==> src/rtl/trng_pkg.sv <==
// ---------------------------------------------------------------------------
// trng_pkg
// Shared types and constants for the TRNG request arbiter.
//   - trng_state_e : arbiter FSM states (FAULT only reachable with the
//                    TRNG_HEALTH_EN build macro)
//   - TRNG_BYTE_W  : width of the TRNG byte stream
//   - default REFRESH_CYCLES / REP_LIMIT values
// ---------------------------------------------------------------------------
package trng_pkg;

    localparam int TRNG_BYTE_W             = 8;
    localparam int TRNG_REFRESH_CYCLES_DEF = 9;
    localparam int TRNG_REP_LIMIT_DEF      = 32;

    typedef enum logic [1:0] {
        ST_IDLE    = 2'd0,
        ST_COLLECT = 2'd1,
        ST_DELIVER = 2'd2,
        ST_FAULT   = 2'd3
    } trng_state_e;

endpackage

==> src/rtl/trng_rr_pick.sv <==
// ---------------------------------------------------------------------------
// trng_rr_pick
// Combinational round-robin picker: selects the first set bit of eff_req_i
// searching upward from rr_ptr_i, wrapping modulo NUM_REQ.
// Ports:
//   eff_req_i [NUM_REQ] : requests eligible this cycle
//   rr_ptr_i  [IDX_W]   : index with highest priority
//   grant_o   [NUM_REQ] : one-hot winner (all zero when no request)
//   idx_o     [IDX_W]   : index of the winner (0 when no request)
// ---------------------------------------------------------------------------
module trng_rr_pick
    import trng_pkg::*;
#(
    parameter int NUM_REQ = 4,
    parameter int IDX_W   = 2
) (
    input  logic [NUM_REQ-1:0] eff_req_i,
    input  logic [IDX_W-1:0]   rr_ptr_i,
    output logic [NUM_REQ-1:0] grant_o,
    output logic [IDX_W-1:0]   idx_o
);

    logic found_s;
    int   pos_s;

    // Rotating priority search; found_s blocks every candidate after the first hit.
    always_comb begin
        grant_o = '0;
        idx_o   = '0;
        found_s = 1'b0;
        pos_s   = 0;
        for (int i = 0; i < NUM_REQ; i++) begin
            pos_s          = int'(rr_ptr_i) + i;
            pos_s          = (pos_s >= NUM_REQ) ? (pos_s - NUM_REQ) : pos_s;
            grant_o[pos_s] = ~found_s & eff_req_i[pos_s];
            idx_o          = (~found_s & eff_req_i[pos_s]) ? IDX_W'(pos_s) : idx_o;
            found_s        = found_s | eff_req_i[pos_s];
        end
    end

endmodule

==> src/rtl/trng_req_arbiter.sv <==
// ---------------------------------------------------------------------------
// trng_req_arbiter
// Shares one TRNG byte stream among NUM_REQ consumers. A byte is delivered
// only after REFRESH_CYCLES edges of new entropy since the last delivery;
// grants rotate round-robin.
// Build macro: TRNG_HEALTH_EN enables the repetition-count health test and
// the absorbing FAULT state; without it health_fail is constant 0.
// Ports:
//   clk         : system clock, rising edge
//   reset       : asynchronous, active-high
//   trng_byte   : random byte from the trng instance
//   req         : level requests, held until acked
//   ack         : registered one-hot, one-cycle pulse qualifying rdata
//   rdata       : delivered byte, valid while any ack bit is high
//   busy        : registered, high whenever the FSM is not IDLE
//   health_fail : sticky health-test failure
// ---------------------------------------------------------------------------
module trng_req_arbiter
    import trng_pkg::*;
#(
    parameter int NUM_REQ        = 4,
    parameter int REFRESH_CYCLES = TRNG_REFRESH_CYCLES_DEF,
    parameter int REP_LIMIT      = TRNG_REP_LIMIT_DEF
) (
    input  logic                   clk,
    input  logic                   reset,
    input  logic [TRNG_BYTE_W-1:0] trng_byte,
    input  logic [NUM_REQ-1:0]     req,
    output logic [NUM_REQ-1:0]     ack,
    output logic [TRNG_BYTE_W-1:0] rdata,
    output logic                   busy,
    output logic                   health_fail
);

    localparam int                CNT_W     = $clog2(REFRESH_CYCLES + 1);
    localparam int                IDX_W     = (NUM_REQ > 1) ? $clog2(NUM_REQ) : 1;
    localparam logic [CNT_W-1:0]  FRESH_MAX = CNT_W'(REFRESH_CYCLES);
    localparam logic [IDX_W-1:0]  LAST_IDX  = IDX_W'(NUM_REQ - 1);

    // Out-of-range parameters elaborate this empty marker block so they are
    // easy to spot in an elaborated hierarchy.
    if (NUM_REQ < 2 || NUM_REQ > 8 || REFRESH_CYCLES < 2 || REP_LIMIT < 1) begin : g_param_out_of_range
    end

    trng_state_e            state_q, state_d;
    logic [CNT_W-1:0]       fresh_cnt_q, fresh_cnt_d;
    logic [IDX_W-1:0]       rr_ptr_q, rr_ptr_d;
    logic [NUM_REQ-1:0]     ack_q, ack_d;
    logic [TRNG_BYTE_W-1:0] rdata_q, rdata_d;
    logic                   busy_q, busy_d;
    logic                   health_fail_q, health_fail_d;

    logic [NUM_REQ-1:0]     eff_req_s;
    logic                   fresh_s;
    logic                   grant_s;
    logic [NUM_REQ-1:0]     pick_grant_s;
    logic [IDX_W-1:0]       pick_idx_s;

    // The requester currently being acked is masked so it may drop late.
    assign eff_req_s = req & ~ack_q;
    assign fresh_s   = (fresh_cnt_q == FRESH_MAX);

    trng_rr_pick #(
        .NUM_REQ (NUM_REQ),
        .IDX_W   (IDX_W)
    ) u_pick (
        .eff_req_i (eff_req_s),
        .rr_ptr_i  (rr_ptr_q),
        .grant_o   (pick_grant_s),
        .idx_o     (pick_idx_s)
    );

`ifdef TRNG_HEALTH_EN
    localparam int               REP_W   = $clog2(REP_LIMIT + 1);
    localparam logic [REP_W-1:0] REP_MAX = REP_W'(REP_LIMIT);

    logic [TRNG_BYTE_W-1:0] prev_byte_q;
    logic [REP_W-1:0]       rep_cnt_q, rep_cnt_d;

    // Repetition count of consecutive equal bytes, saturating at REP_LIMIT.
    always_comb begin
        rep_cnt_d     = (trng_byte == prev_byte_q)
                        ? ((rep_cnt_q == REP_MAX) ? rep_cnt_q : rep_cnt_q + REP_W'(1))
                        : '0;
        health_fail_d = health_fail_q | (rep_cnt_d == REP_MAX);
    end

    // Health-test state registers.
    always_ff @(posedge clk or posedge reset) begin
        if (reset) begin
            prev_byte_q   <= '0;
            rep_cnt_q     <= '0;
            health_fail_q <= 1'b0;
        end else begin
            prev_byte_q   <= trng_byte;
            rep_cnt_q     <= rep_cnt_d;
            health_fail_q <= health_fail_d;
        end
    end
`else
    assign health_fail_d = 1'b0;
    assign health_fail_q = 1'b0;
`endif

    // Next-state, grant and datapath next values.
    always_comb begin
        state_d = state_q;
        case (state_q)
            ST_IDLE, ST_COLLECT: begin
                if (eff_req_s != '0) begin
                    state_d = fresh_s ? ST_DELIVER : ST_COLLECT;
                end else begin
                    state_d = ST_IDLE;
                end
            end
            ST_DELIVER: begin
                // fresh_cnt was just cleared, so DELIVER never repeats.
                state_d = (eff_req_s != '0) ? ST_COLLECT : ST_IDLE;
            end
`ifdef TRNG_HEALTH_EN
            ST_FAULT: begin
                state_d = ST_FAULT;
            end
`endif
            default: begin
                state_d = ST_IDLE;
            end
        endcase

`ifdef TRNG_HEALTH_EN
        state_d = health_fail_d ? ST_FAULT : state_d;
`endif

        // Entering DELIVER is the grant edge (DELIVER cannot follow itself).
        grant_s     = (state_d == ST_DELIVER);
        ack_d       = grant_s ? pick_grant_s : '0;
        rdata_d     = grant_s ? trng_byte : rdata_q;
        rr_ptr_d    = grant_s ? ((pick_idx_s == LAST_IDX) ? '0 : pick_idx_s + IDX_W'(1))
                              : rr_ptr_q;
        fresh_cnt_d = grant_s ? '0
                              : (fresh_s ? fresh_cnt_q : fresh_cnt_q + CNT_W'(1));
        busy_d      = (state_d != ST_IDLE);
    end

    // FSM state and registered outputs.
    always_ff @(posedge clk or posedge reset) begin
        if (reset) begin
            state_q     <= ST_IDLE;
            fresh_cnt_q <= '0;
            rr_ptr_q    <= '0;
            ack_q       <= '0;
            rdata_q     <= '0;
            busy_q      <= 1'b0;
        end else begin
            state_q     <= state_d;
            fresh_cnt_q <= fresh_cnt_d;
            rr_ptr_q    <= rr_ptr_d;
            ack_q       <= ack_d;
            rdata_q     <= rdata_d;
            busy_q      <= busy_d;
        end
    end

    assign ack         = ack_q;
    assign rdata       = rdata_q;
    assign busy        = busy_q;
    assign health_fail = health_fail_q;

endmodule

==> config.mk <==
export PLATFORM = ihp-sg13g2
export DESIGN_NAME = trng_req_arbiter
export DESIGN_NICKNAME = d
export VERILOG_FILES = /design/src/rtl/trng_pkg.sv /design/src/rtl/trng_rr_pick.sv /design/src/rtl/trng_req_arbiter.sv
export SDC_FILE = /design/constraint.sdc
export NUM_CORES = 1
export LEC_CHECK = 0
export ABC_CLOCK_PERIOD_IN_PS = 2500
export BUFFER_PORTS_ARGS = -buffer_cell sg13g2_buf_2
export CORE_AREA = 22 22 85 88
export DETAILED_ROUTE_END_ITERATION = 8
export DIE_AREA = 0 0 107 110
export GPL_TIMING_DRIVEN = 0
export MAX_ROUTING_LAYER = Metal4
export PLACE_DENSITY = 0.76
export SLEW_MARGIN = 15
export SYNTH_ARGS = -nofsm -noshare
export SYNTH_HDL_FRONTEND = slang
export SYNTH_SLANG_ARGS = --single-unit
==> constraint.sdc <==
create_clock -name clk -period 2.5 [get_ports clk]
set_input_delay 0.125 -clock clk [delete_from_list [all_inputs] [get_ports clk]]
set_output_delay 0.125 -clock clk [all_outputs]
set_load 0.005 [all_outputs]
**Word-level counts from Yosys, hierarchy flattened**

Cells that the tools add are included.

- Logic and storage cells: 91
- Flip-flop bits (word level): 21
- Output and inout bits: 14

- Add/subtract/negate cells: 9
- Bitwise logic cells: 11
- Magnitude comparators: 12
- Equal/unequal tests: 6
- Reductions and logical operators: 8
- Muxes and demuxes: 39

Operators with widths:

| kind | count |
|---|---|
| $ge 32x1->1 const B | 4 |
| $lt 32x4->1 const B | 4 |
| $mux 32 | 4 |
| $ge 32x4->1 const B | 3 |
| $sub 32x4->32 const B | 3 |
| $mux 2 | 7 |
| $mux 1 | 13 |
| $bwmux 4 | 3 |
| $mux 4 | 3 |
| $and 4x4->4 | 2 |
| $bmux 1 s2 | 4 |
| $demux 1 s2 | 4 |
| $add 2x2->3 const B | 2 |
| $eq 2x2->1 const B | 3 |
| $add 4x1->4 const B | 1 |
| $eq 4x4->1 const B | 1 |
| $logic_and 1x1->1 | 4 |
| $not 4->4 | 1 |
| $pmux 2 s2 | 1 |
| $reduce_bool 4->1 | 1 |
| $sub 2x3->4 const B | 1 |
| $add 2x1->3 const B | 1 |
| $and 1x1->1 | 3 |
| $ge 2x3->1 const B | 1 |
| 8 further kinds | 11 |

**Logic depth before layout (Yosys ltp)**

Gate-level depths: netlist of run 1.

- Word-level depth: 13
- Depth in mapped cells: 6

**By module**

From an unflattened synthesis of run 1, not the netlist that was laid out.

- Cells, all modules: 99
- Area, all modules: 1910.5 um^2

Modules (own cells, without submodules):

| module | area an instance (um^2) | instances | cells an instance |
|---|---|---|---|
| trng_req_arbiter | 1603.9 | 1 | 64 |
| trng_rr_pick | 306.6 | 1 | 35 |

**Least setup slack after synthesis of run 1**

OpenSTA, ideal clock, no wires.

- Kind: reg2reg
- Start point: reg fresh_cnt_q[1]
- End point: reg rr_ptr_q[0]
- Arrival: 823 ps
- Buffers on the path: 1
- Setup slack: 1555 ps
- Stages on the path, launching flop included: 7
- Path through: dfrbpq_1 -> nand2b_1 -> nor4_2 -> nand2b_2 -> inv_4 -> buf_16 -> mux2_1

- Longest elaborated chain between the ends: 5

Ends and longest elaborated chain:

| element | RTL line | RTL |
|---|---|---|
| from (decl) | trng_req_arbiter.sv:46 | `logic [CNT_W-1:0] fresh_cnt_q, fresh_cnt_d;` |
| from (signal assigned) | trng_req_arbiter.sv:156 | `fresh_cnt_q <= fresh_cnt_d;` |
| $eq 4x4->1 | trng_req_arbiter.sv:61 | `assign fresh_s = (fresh_cnt_q == FRESH_MAX);` |
| $mux 2 | trng_req_arbiter.sv:111 | `state_d = fresh_s ? ST_DELIVER : ST_COLLECT;` |
| $mux 2 | trng_req_arbiter.sv:110 | `if (eff_req_s != '0) begin` |
| $pmux 2 s2 | trng_req_arbiter.sv:108 | `case (state_q)` |
| $eq 2x2->1 | trng_req_arbiter.sv:135 | `grant_s = (state_d == ST_DELIVER);` |
| net grant_s | trng_req_arbiter.sv:55 | `logic grant_s;` |
| to (signal assigned) | trng_req_arbiter.sv:157 | `rr_ptr_q <= rr_ptr_d;` |
| to (decl) | trng_req_arbiter.sv:47 | `logic [IDX_W-1:0] rr_ptr_q, rr_ptr_d;` |

The timed path passes the listed nets, and every way through them passes these cells.
A chain may end at the register's enable or synchronous reset.

**Worst setup path in the final report of run 1**

Same ends and word-level chain as after synthesis.

==> impl_metrics.ini, run 1 <==
[drt]
detail_route.wl_per_cell_um = 26.2
drc = 0
routed_wirelength_um = 3320
avgViaCountPerCell = 6.12
wl_metal3_um = 1410
ant_nets = 0
num_vias = 777
metal2_length_um = 1780
first_pass_iters = 4
dr.first_iter.drc_count = 45
routed-wl-metal4_um = 126

[die]
die_h_um = 110
floorplan.rows = 17
core_area_mm2 = 0.00404
start_util_pct = 44.9
die-area_mm2 = 0.0118
ios = 28
n_tap_cell = 0
die_w_um = 107

[timing]
clock.fmax_mhz = 759
hold_viol = 0
rsz0062_at_grt = no
worstMarginPinSlew_ns = 0.248
setup_viol = 0
fin_setup_tns_ns = 0
drv_fanout = 0
min_period_over_period_pct = 52.7
period_minus_slack_ns = 1.32
setup_ws_ns = 1.18
finalHoldWorstSlack_ns = 0.115
slew_headroom_pct = 90.1
slew_viol_final = 0
clock_skew_ns = 0.00333

[synth]
synth_fp_nets = 103
yosys_warnings = 1
ys_types = 24
avgSynthCellArea_um2 = 20.4
ys_ff_latch = 21
syn_inst = 89
synth_area_mm2 = 0.00181
seq_area_frac_synth_pct = 56.7

[clocking]
cts_num_sinks = 21
clock_latency_ns = 0.20
cts.htree.levels = 2
clock_path_buffers = 2
cts-root-buf = buf_2
post-cts-setup-buffers = 0
clkTransAtPathRegs_ns = 0.06
cts_resized = 0
ctsHoldBuffers = 0
cts_buffers = 5
tritoncts = done

[setup_path]
critPathTopFamily = simple AND/OR/NAND/NOR gates
crit_path_start_kind = register
required_ns = 2.59
cpPeakStageDelay_ns = 0.22
ff2ff_setup_slack_ns = 1.18
path_max_fanout = 8
worstReg2RegEnd = rr_ptr_q[0]
r2r-start = fresh_cnt_q[1]
crit_chain = nand2b_1 > nor4_2 > nand2b_2 > inv_4 > buf_16 > buf_1 > mux2_1
crit_buf_inv = 3
crit_arrival_ns = 1.40
r2r_cells = 7
crit_path_end_kind = register
critical-path-slowest-cell = dfrbpq_1
crit_type = reg -> reg

[global_route]
antenna_found_initial = 0
grt-ovfl-total = 0
grt_pass1_wl_um = 5060
grt_usage_pct = 5.71
grt_pass1_vias = 762
grt_max_degree = 9

[final_layout]
final_cell_mix = buf_2, dfrbpq_1, o21ai_1
syn_to_final_growth_pct = 18.0
final_common_cell = buf_2
postLayoutCellArea_mm2 = 0.00214
drive_gt1_share_pct = 33.9
finalNetCount = 140
insertedDiodeCount = 0

[status]
status = completed

[placement]
preCtsSetupSlack_ns = 1.18
placed_cell_area_mm2 = 0.00208
port_buffers = 26
place.gp.congestion = 0.647
hpwl_um = 2610

[worst_hold_path]
hold_depth = 2
min-delay-start = trng_byte[7]
min_to = rdata[7]
hold_class = in -> reg

[job]
maxCapViolations = 0

[power_and_ir_drop]
leakagePower_nw = 129
power.total_w = 0.00111
worst_ir_drop_vdd_uv = 3970
powerDensity_mw_per_mm2 = 516
## flip-flops by register name, indices dropped and copies added (netlist names)
signal       cells
rdata            8
rr_ptr_q         2
busy             1
fresh_cnt_q      4
state_q          2
ack              4
## through the flow
stage,instances,util (%)
floorplan,89,-
global placement,115,50.7
detailed placement,119,51.5
CTS,127,53.0
global route,127,53.0
finish,127,53.0
## cell families after synthesis
family / share of synthesized area (%)
mux: 10.4
buf+inv: 4.70
other cells: 0.400
xor+xnor: 1.60
compound gates: 10.1
flops: 56.7
simple gates: 16.1
## worst register-to-register path, delay by kind of cell (launching register included)
kind                   cells  stage delay (ns)
and+or+nand+nor            3             0.43
muxes                      1             0.21
DFF                        1             0.22
buffers and inverters      3             0.36
## area by class of cell
class / instances / area (um2)
Buffer: 2 / 52.6
Clock buffer: 5 / 45.4
Inverter: 5 / 32.7
Clock inverter: 3 / 16.3
Fill cell: 240 / 1900
Timing Repair Buffer: 30 / 265
Sequential cell: 21 / 1030
Tie cell: 1 / 7.26
Multi-Input combinational cell: 60 / 693
## where the power goes
group          switching, W  internal (W)  total [W]
logic              0.000126      0.000171   0.000296
clock network     0.0000736     0.0000436   0.000117
registers         0.0000606      0.000631   0.000692
## synthesized netlist by cell type
cell type  number  share of area [%]
buf_1           1               0.40
nor2b_1         3                1.5
dfrbpq_1       21                 57
buf_16          1                2.5
inv_4           1               0.60
nand3_1         2                1.0
or2_1           1               0.50
nor2b_2         3                2.1
a21oi_1         7                3.5
nor3_1          1               0.50
nor2_1          4                1.6
and3_1          1               0.70
nand2b_2        1               0.80
mux2_1          6                6.0
nor4_2          2                2.4
nand2b_1        6                3.0
inv_1           4                1.2
xnor2_1         2                1.6
a22oi_1         3                1.8
a221oi_1        1               0.80
nand2_1         5                2.0
tielo           1               0.40
mux2_2          4                4.4
o21ai_1         8                4.0
## how the worst max path moves through the flow
stage | startpoint | endpoint | slack (ns) | cells after the start
after floorplan | fresh_cnt_q[1] | rr_ptr_q[0] | 1.55 | 6
after global placement | req[2] | rr_ptr_q[0] | 1.45 | 7
after detailed placement | req[2] | rdata[2] | 1.18 | 8
after CTS | fresh_cnt_q[1] | rr_ptr_q[0] | 1.17 | 7
after global routing | fresh_cnt_q[1] | rr_ptr_q[0] | 1.08 | 7
final | fresh_cnt_q[1] | rr_ptr_q[0] | 1.18 | 7
## layer usage
layer	global-route usage (%)	vias up	part of all wire [%]
Metal5	-	-	0
Metal4	0	0	3.8
Metal2	10.8	350	54
Metal3	6.18	30	43
Metal1	-	397	-
(Power assumes the default switching activity.)
==> run 2, diff against run 1 <==
--- a/config.mk
+++ b/config.mk
@@ -5,7 +5,7 @@
 export SDC_FILE = /design/constraint.sdc
 export NUM_CORES = 1
 export LEC_CHECK = 0
-export ABC_CLOCK_PERIOD_IN_PS = 2500
+export ABC_CLOCK_PERIOD_IN_PS = 1300
 export BUFFER_PORTS_ARGS = -buffer_cell sg13g2_buf_2
 export CORE_AREA = 22 22 85 88
 export DETAILED_ROUTE_END_ITERATION = 8
==> constraint.sdc (replaced) <==
create_clock -name clk -period 1.3 [get_ports clk]
set_input_delay 0.065 -clock clk [delete_from_list [all_inputs] [get_ports clk]]
set_output_delay 0.065 -clock clk [all_outputs]
set_load 0.005 [all_outputs]
==> impl_metrics.ini, run 2 (synthesized netlist as in run 1, its figures left out) <==
[placement]
preCtsSetupSlack_ns = -0.0161
placed_cell_area_mm2 = 0.00208
port_buffers = 26
place.gp.congestion = 0.647
hpwl_um = 2610

[global_route]
grt_pass1_vias = 762
antenna_found_initial = 0
grt_usage_pct = 5.71
grt-ovfl-total = 0
grt_pass1_wl_um = 5060
grt_max_degree = 9

[setup_path]
path_max_fanout = 8
crit_chain = nand2b_1 > nor4_2 > nand2b_2 > inv_4 > buf_16 > buf_2 > mux2_1
crit_type = reg -> reg
cpPeakStageDelay_ns = 0.22
crit_path_start_kind = register
crit_buf_inv = 3
crit_path_end_kind = register
critPathTopFamily = simple AND/OR/NAND/NOR gates
ff2ff_setup_slack_ns = 0.08
critical-path-slowest-cell = dfrbpq_1
crit_cells = 7
required_ns = 1.38
worstReg2RegEnd = rr_ptr_q[0]
r2r_cells = 7
r2r-start = fresh_cnt_q[1]
crit_arrival_ns = 1.30

[worst_hold_path]
hold_depth = 2
hold_class = in -> reg
min_to = rdata[5]
min-delay-start = trng_byte[5]

[power_and_ir_drop]
powerDensity_mw_per_mm2 = 986
worst_ir_drop_vdd_uv = 6490
leakagePower_nw = 127

[timing]
min_period_over_period_pct = 93.9
clock.fmax_mhz = 820
drv_fanout = 0
slew_viol_final = 0
rsz0062_at_grt = no
hold_viol = 0
setup_ws_ns = 0.0799
setup_viol = 0
worstMarginPinSlew_ns = 0.245
slew_headroom_pct = 90.2
period_minus_slack_ns = 1.22
clock_skew_ns = 0.00415

[clocking]
cts.htree.levels = 2
ctsHoldBuffers = 0
cts-root-buf = buf_2
clock_latency_ns = 0.20
clock_path_buffers = 2
cts_buffers = 5
clkTransAtPathRegs_ns = 0.07
tritoncts = done
cts_num_sinks = 21

[drt]
ant_nets = 0
routed_wirelength_um = 3370
detail_route.wl_per_cell_um = 25.8
dr.first_iter.drc_count = 41
first_pass_iters = 4
drc = 0
avgViaCountPerCell = 5.96
num_vias = 781

[final_layout]
final_common_cell = buf_2
fillCellCount = 240
drive_gt1_share_pct = 33.6
insertedDiodeCount = 0
finalNetCount = 144
finalCoreUtilization_pct = 53.7
largest_reg_flops = 8
syn_to_final_growth_pct = 19.7
postLayoutCellArea_mm2 = 0.00217
final_cell_mix = buf_2, dfrbpq_1, o21ai_1, buf_1

[die]
core_area_mm2 = 0.00404
ios = 28
start_util_pct = 44.9
floorplan.rows = 17
die-area_mm2 = 0.0118
die_w_um = 107
die_h_um = 110
n_tap_cell = 0

[status]
status = completed

[job]
maxCapViolations = 0
==> run 2: cell count changes in the layout (fill, tap and decap cells not counted) <==
cell,delta
buf_1,+3
buf_2,+1
==> run 2: power breakdown <==
part	total, W	internal [W]	switching, W
clock	0.000223	0.0000838	0.000139
combinational	0.000585	0.000337	0.000248
sequential	0.00133	0.00121	0.000119
total	0.00214	0.00163	0.000506
==> run 2: cell type report <==
class,count,area [um2],area share (%)
tie cells,1,7.26,0.334
multi-input cells,60,693,31.9
repair buffers,34,296,13.6
clock inverters,3,16.3,0.752
plain buffers,2,52.6,2.42
clock buffers,5,45.4,2.09
inverters,5,32.7,1.50
flip-flops and latches,21,1030,47.4
==> run 2: how the worst max path moves through the flow <==
stage / start / end / slack (ns)
CTS: fresh_cnt_q[1] / rr_ptr_q[0] / 0.06
global placement: fresh_cnt_q[1] / rr_ptr_q[0] / 0.27
floorplan: fresh_cnt_q[1] / rr_ptr_q[0] / 0.35
global route: fresh_cnt_q[1] / rr_ptr_q[0] / 0.01
finish: fresh_cnt_q[1] / rr_ptr_q[0] / 0.08
detailed placement: fresh_cnt_q[0] / rdata[2] / -0.02
==> run 2: worst register-to-register path, delay by kind of cell, from the launching register on <==
kind	cells	stage delay [ns]
simple gates	3	0.41
buf+inv	3	0.30
mux	1	0.19
flops	1	0.22
==> run 2: repair_timing <==
| item | in CTS | in global routing |
|---|---|---|
| gates resized for setup | 1 | 0 |
| endpoints found under the setup margin | 5 | 3 |
| setup buffers | 0 | 4 |
| cloned | 0 | 0 |
==> run 2: stage by stage <==
stage	hold slack (ns)	std cells	TNS (ns)	power, W
after floorplan	0.194	89	0	0.00170
after global placement	0.254	115	0	0.00189
after detailed placement	0.258	119	-0.0570	0.00192
after CTS	0.0492	127	0	0.00214
after global routing	0.0267	131	0	0.00224
final	0.0563	131	0	0.00214
==> run 2: routing by layer <==
layer / track usage [%] / vias to the layer above / routed length (um)
Metal5: - / - / 0
Metal4: 0 / 0 / 32
Metal3: 6.18 / 16 / 1490
Metal2: 10.8 / 359 / 1850
Metal1: - / 406 / -
==> run 3, diff against run 2 <==
--- a/config.mk
+++ b/config.mk
@@ -5,14 +5,16 @@
 export SDC_FILE = /design/constraint.sdc
 export NUM_CORES = 1
 export LEC_CHECK = 0
+export ABC_AREA = 1
 export ABC_CLOCK_PERIOD_IN_PS = 1300
 export BUFFER_PORTS_ARGS = -buffer_cell sg13g2_buf_2
-export CORE_AREA = 22 22 85 88
+export CORE_MARGIN = 22
+export CORE_UTILIZATION = 54
 export DETAILED_ROUTE_END_ITERATION = 8
-export DIE_AREA = 0 0 107 110
 export GPL_TIMING_DRIVEN = 0
 export MAX_ROUTING_LAYER = Metal4
-export PLACE_DENSITY = 0.76
+export PLACE_DENSITY = 0.84
+export SETUP_SLACK_MARGIN = 0.4
 export SLEW_MARGIN = 15
 export SYNTH_ARGS = -nofsm -noshare
 export SYNTH_HDL_FRONTEND = slang
==> impl_metrics.ini, run 3 <==
[status]
status = finished with violations
violations = setup timing

[drt]
num_vias = 1173
dr.first_iter.drc_count = 121
first_pass_iters = 4
drc = 0
ant_nets = 0
avgViaCountPerCell = 5.46
routed_wirelength_um = 4790
detail_route.wl_per_cell_um = 22.3

[timing]
worstMarginPinSlew_ns = 0.224
min_period_over_period_pct = 100
setup_ws_ns = -0.000474
slew_headroom_pct = 91.1
setup_viol = 1
clock.fmax_mhz = 769
period_minus_slack_ns = 1.30
clock_skew_ns = 0.00852
rsz0062_at_grt = yes
drv_fanout = 0
hold_viol = 0
slew_viol_final = 0

[synth]
synth_flop_cell = dfrbpq_1
synth_fp_nets = 156
synth.area.top_cells = dfrbpq_1, nand2_1, mux2_1
synth_area_leader_cell = dfrbpq_1
synth_area_mm2 = 0.00214
yosys_warnings = 1
ys_ff_latch = 21
synth_top_area_share_pct = 48.0
synth_commonest_cells = nand2_1, dfrbpq_1, inv_1, nand3_1, nor2_1
syn_inst = 142
avgSynthCellArea_um2 = 15.1
yosysMostFrequentCell = nand2_1
seq_area_frac_synth_pct = 48.0
ys_types = 27

[setup_path]
crit_path_start_kind = register
required_ns = 1.38
crit_type = reg -> reg
path_max_fanout = 7
crit_path_end_kind = register
crit_arrival_ns = 1.38

[final_layout]
finalNetCount = 228
insertedDiodeCount = 0
syn_to_final_growth_pct = 38.7
drive_gt1_share_pct = 37.2
postLayoutCellArea_mm2 = 0.00298
final_cell_mix = buf_2, buf_1, nand2_1
largest_reg_flops = 8
fin_cells = 215
final_common_cell = buf_2

[power_and_ir_drop]
worst_ir_drop_vdd_uv = 11200
powerDensity_mw_per_mm2 = 1050
leakagePower_nw = 76.2

[global_route]
grt_pass1_wl_um = 7160
antenna_found_initial = 0
grt-ovfl-total = 0
grt_usage_pct = 8.18
grt_pass1_vias = 1181
grt_max_degree = 9

[clocking]
clkTransAtPathRegs_ns = 0.06
cts_num_sinks = 21
tritoncts = done
cts.htree.levels = 2
clock_path_buffers = 2
clock_latency_ns = 0.20
cts_buffers = 5
cts-root-buf = buf_2

[die]
n_tap_cell = 0
start_util_pct = 56.4
core_area_mm2 = 0.00380
die-area_mm2 = 0.0115
die_w_um = 107
floorplan.rows = 16
die_h_um = 107
ios = 28

[worst_hold_path]
hold_class = in -> reg

[placement]
place_inst = 174
hpwl_um = 3370
placed_cell_area_mm2 = 0.00245
port_buffers = 26
place.gp.congestion = 0.689

[job]
maxCapViolations = 0
## run 3: logic make-up (layout without fill, tap and decap cells)
group	after synthesis	after routing	share of synthesized area, %
AOI/OAI and AO/OA	9	9	4.06
xor gates and xnor gates	3	3	2.03
buffers and inverters	25	98	8.71
DFF	21	21	48.0
muxes	8	8	6.77
other	1	1	0.338
and+or+nand+nor	75	75	30.1
## run 3: layout make-up
class | count | area [um2]
tie cells | 1 | 7.26
flip-flops and latches | 21 | 1040
repair buffers | 65 | 662
fillers | 164 | 827
plain buffers | 4 | 78.0
multi-input cells | 95 | 982
clock inverters | 3 | 16.3
clock buffers | 5 | 45.4
inverters | 21 | 145
## run 3: repair_timing
action	in CTS	in global routing
hold endpoints to repair	0	0
setup endpoints to repair	17	18
resized for setup	25	17
setup buffers	23	10
hold buffers	0	0
pin swaps	15	8
## run 3: power by group
part / internal (W) / switching (W)
Combinational: 0.000792 / 0.000788
Sequential: 0.00123 / 0.0000950
Clock: 0.0000837 / 0.000137
## run 3: stage by stage
step	power, W	TNS [ns]	hold slack [ns]	setup slack (ns)	util, %
floorplan	0.00212	0	0.196	0.234	-
global placement	0.00237	0	0.257	0.122	63.2
detailed placement	0.00245	-0.222	0.261	-0.0731	64.3
CTS	0.00293	0	0.0499	0.0583	73.4
global route	0.00332	-0.314	0.0334	-0.0818	78.2
finish	0.00313	-0.000474	0.0579	-0.000474	78.2
## run 3: routing by layer
metal,global-route usage [%],up-vias,wire length (um)
Metal5,-,-,0
Metal4,0.618,0,273
Metal3,8.55,47,1960
Metal2,15.2,520,2560
Metal1,-,606,-
## run 3: final timing paths
| check | start | to | slack [ns] | cells past startpoint |
|---|---|---|---|---|
| max | rr_ptr_q[1] | rr_ptr_q[1] | -0.0005 | 12 |
| min | trng_byte[5] | rdata[5] | 0.06 | 2 |
| max reg2reg | rr_ptr_q[1] | rr_ptr_q[1] | -0.0005 | 12 |
| min reg2reg | state_q[0] | busy | 0.28 | 1 |
| max in group asynchronous | reset | ack[2] | 0.73 | 4 |
| min in group asynchronous | reset | rr_ptr_q[0] | 0.27 | 3 |
## run 3: critical path: stages, from the launching register on
cell      delay, ns
dfrbpq_2       0.20
buf_8          0.07
buf_16         0.06
xor2_1         0.15
inv_2          0.06
nand2_2        0.04
nand2_2        0.07
nor2_2         0.15
buf_1          0.12
nand3_1        0.09
nand3_1        0.06
nand2_1        0.07
nand3_1        0.05
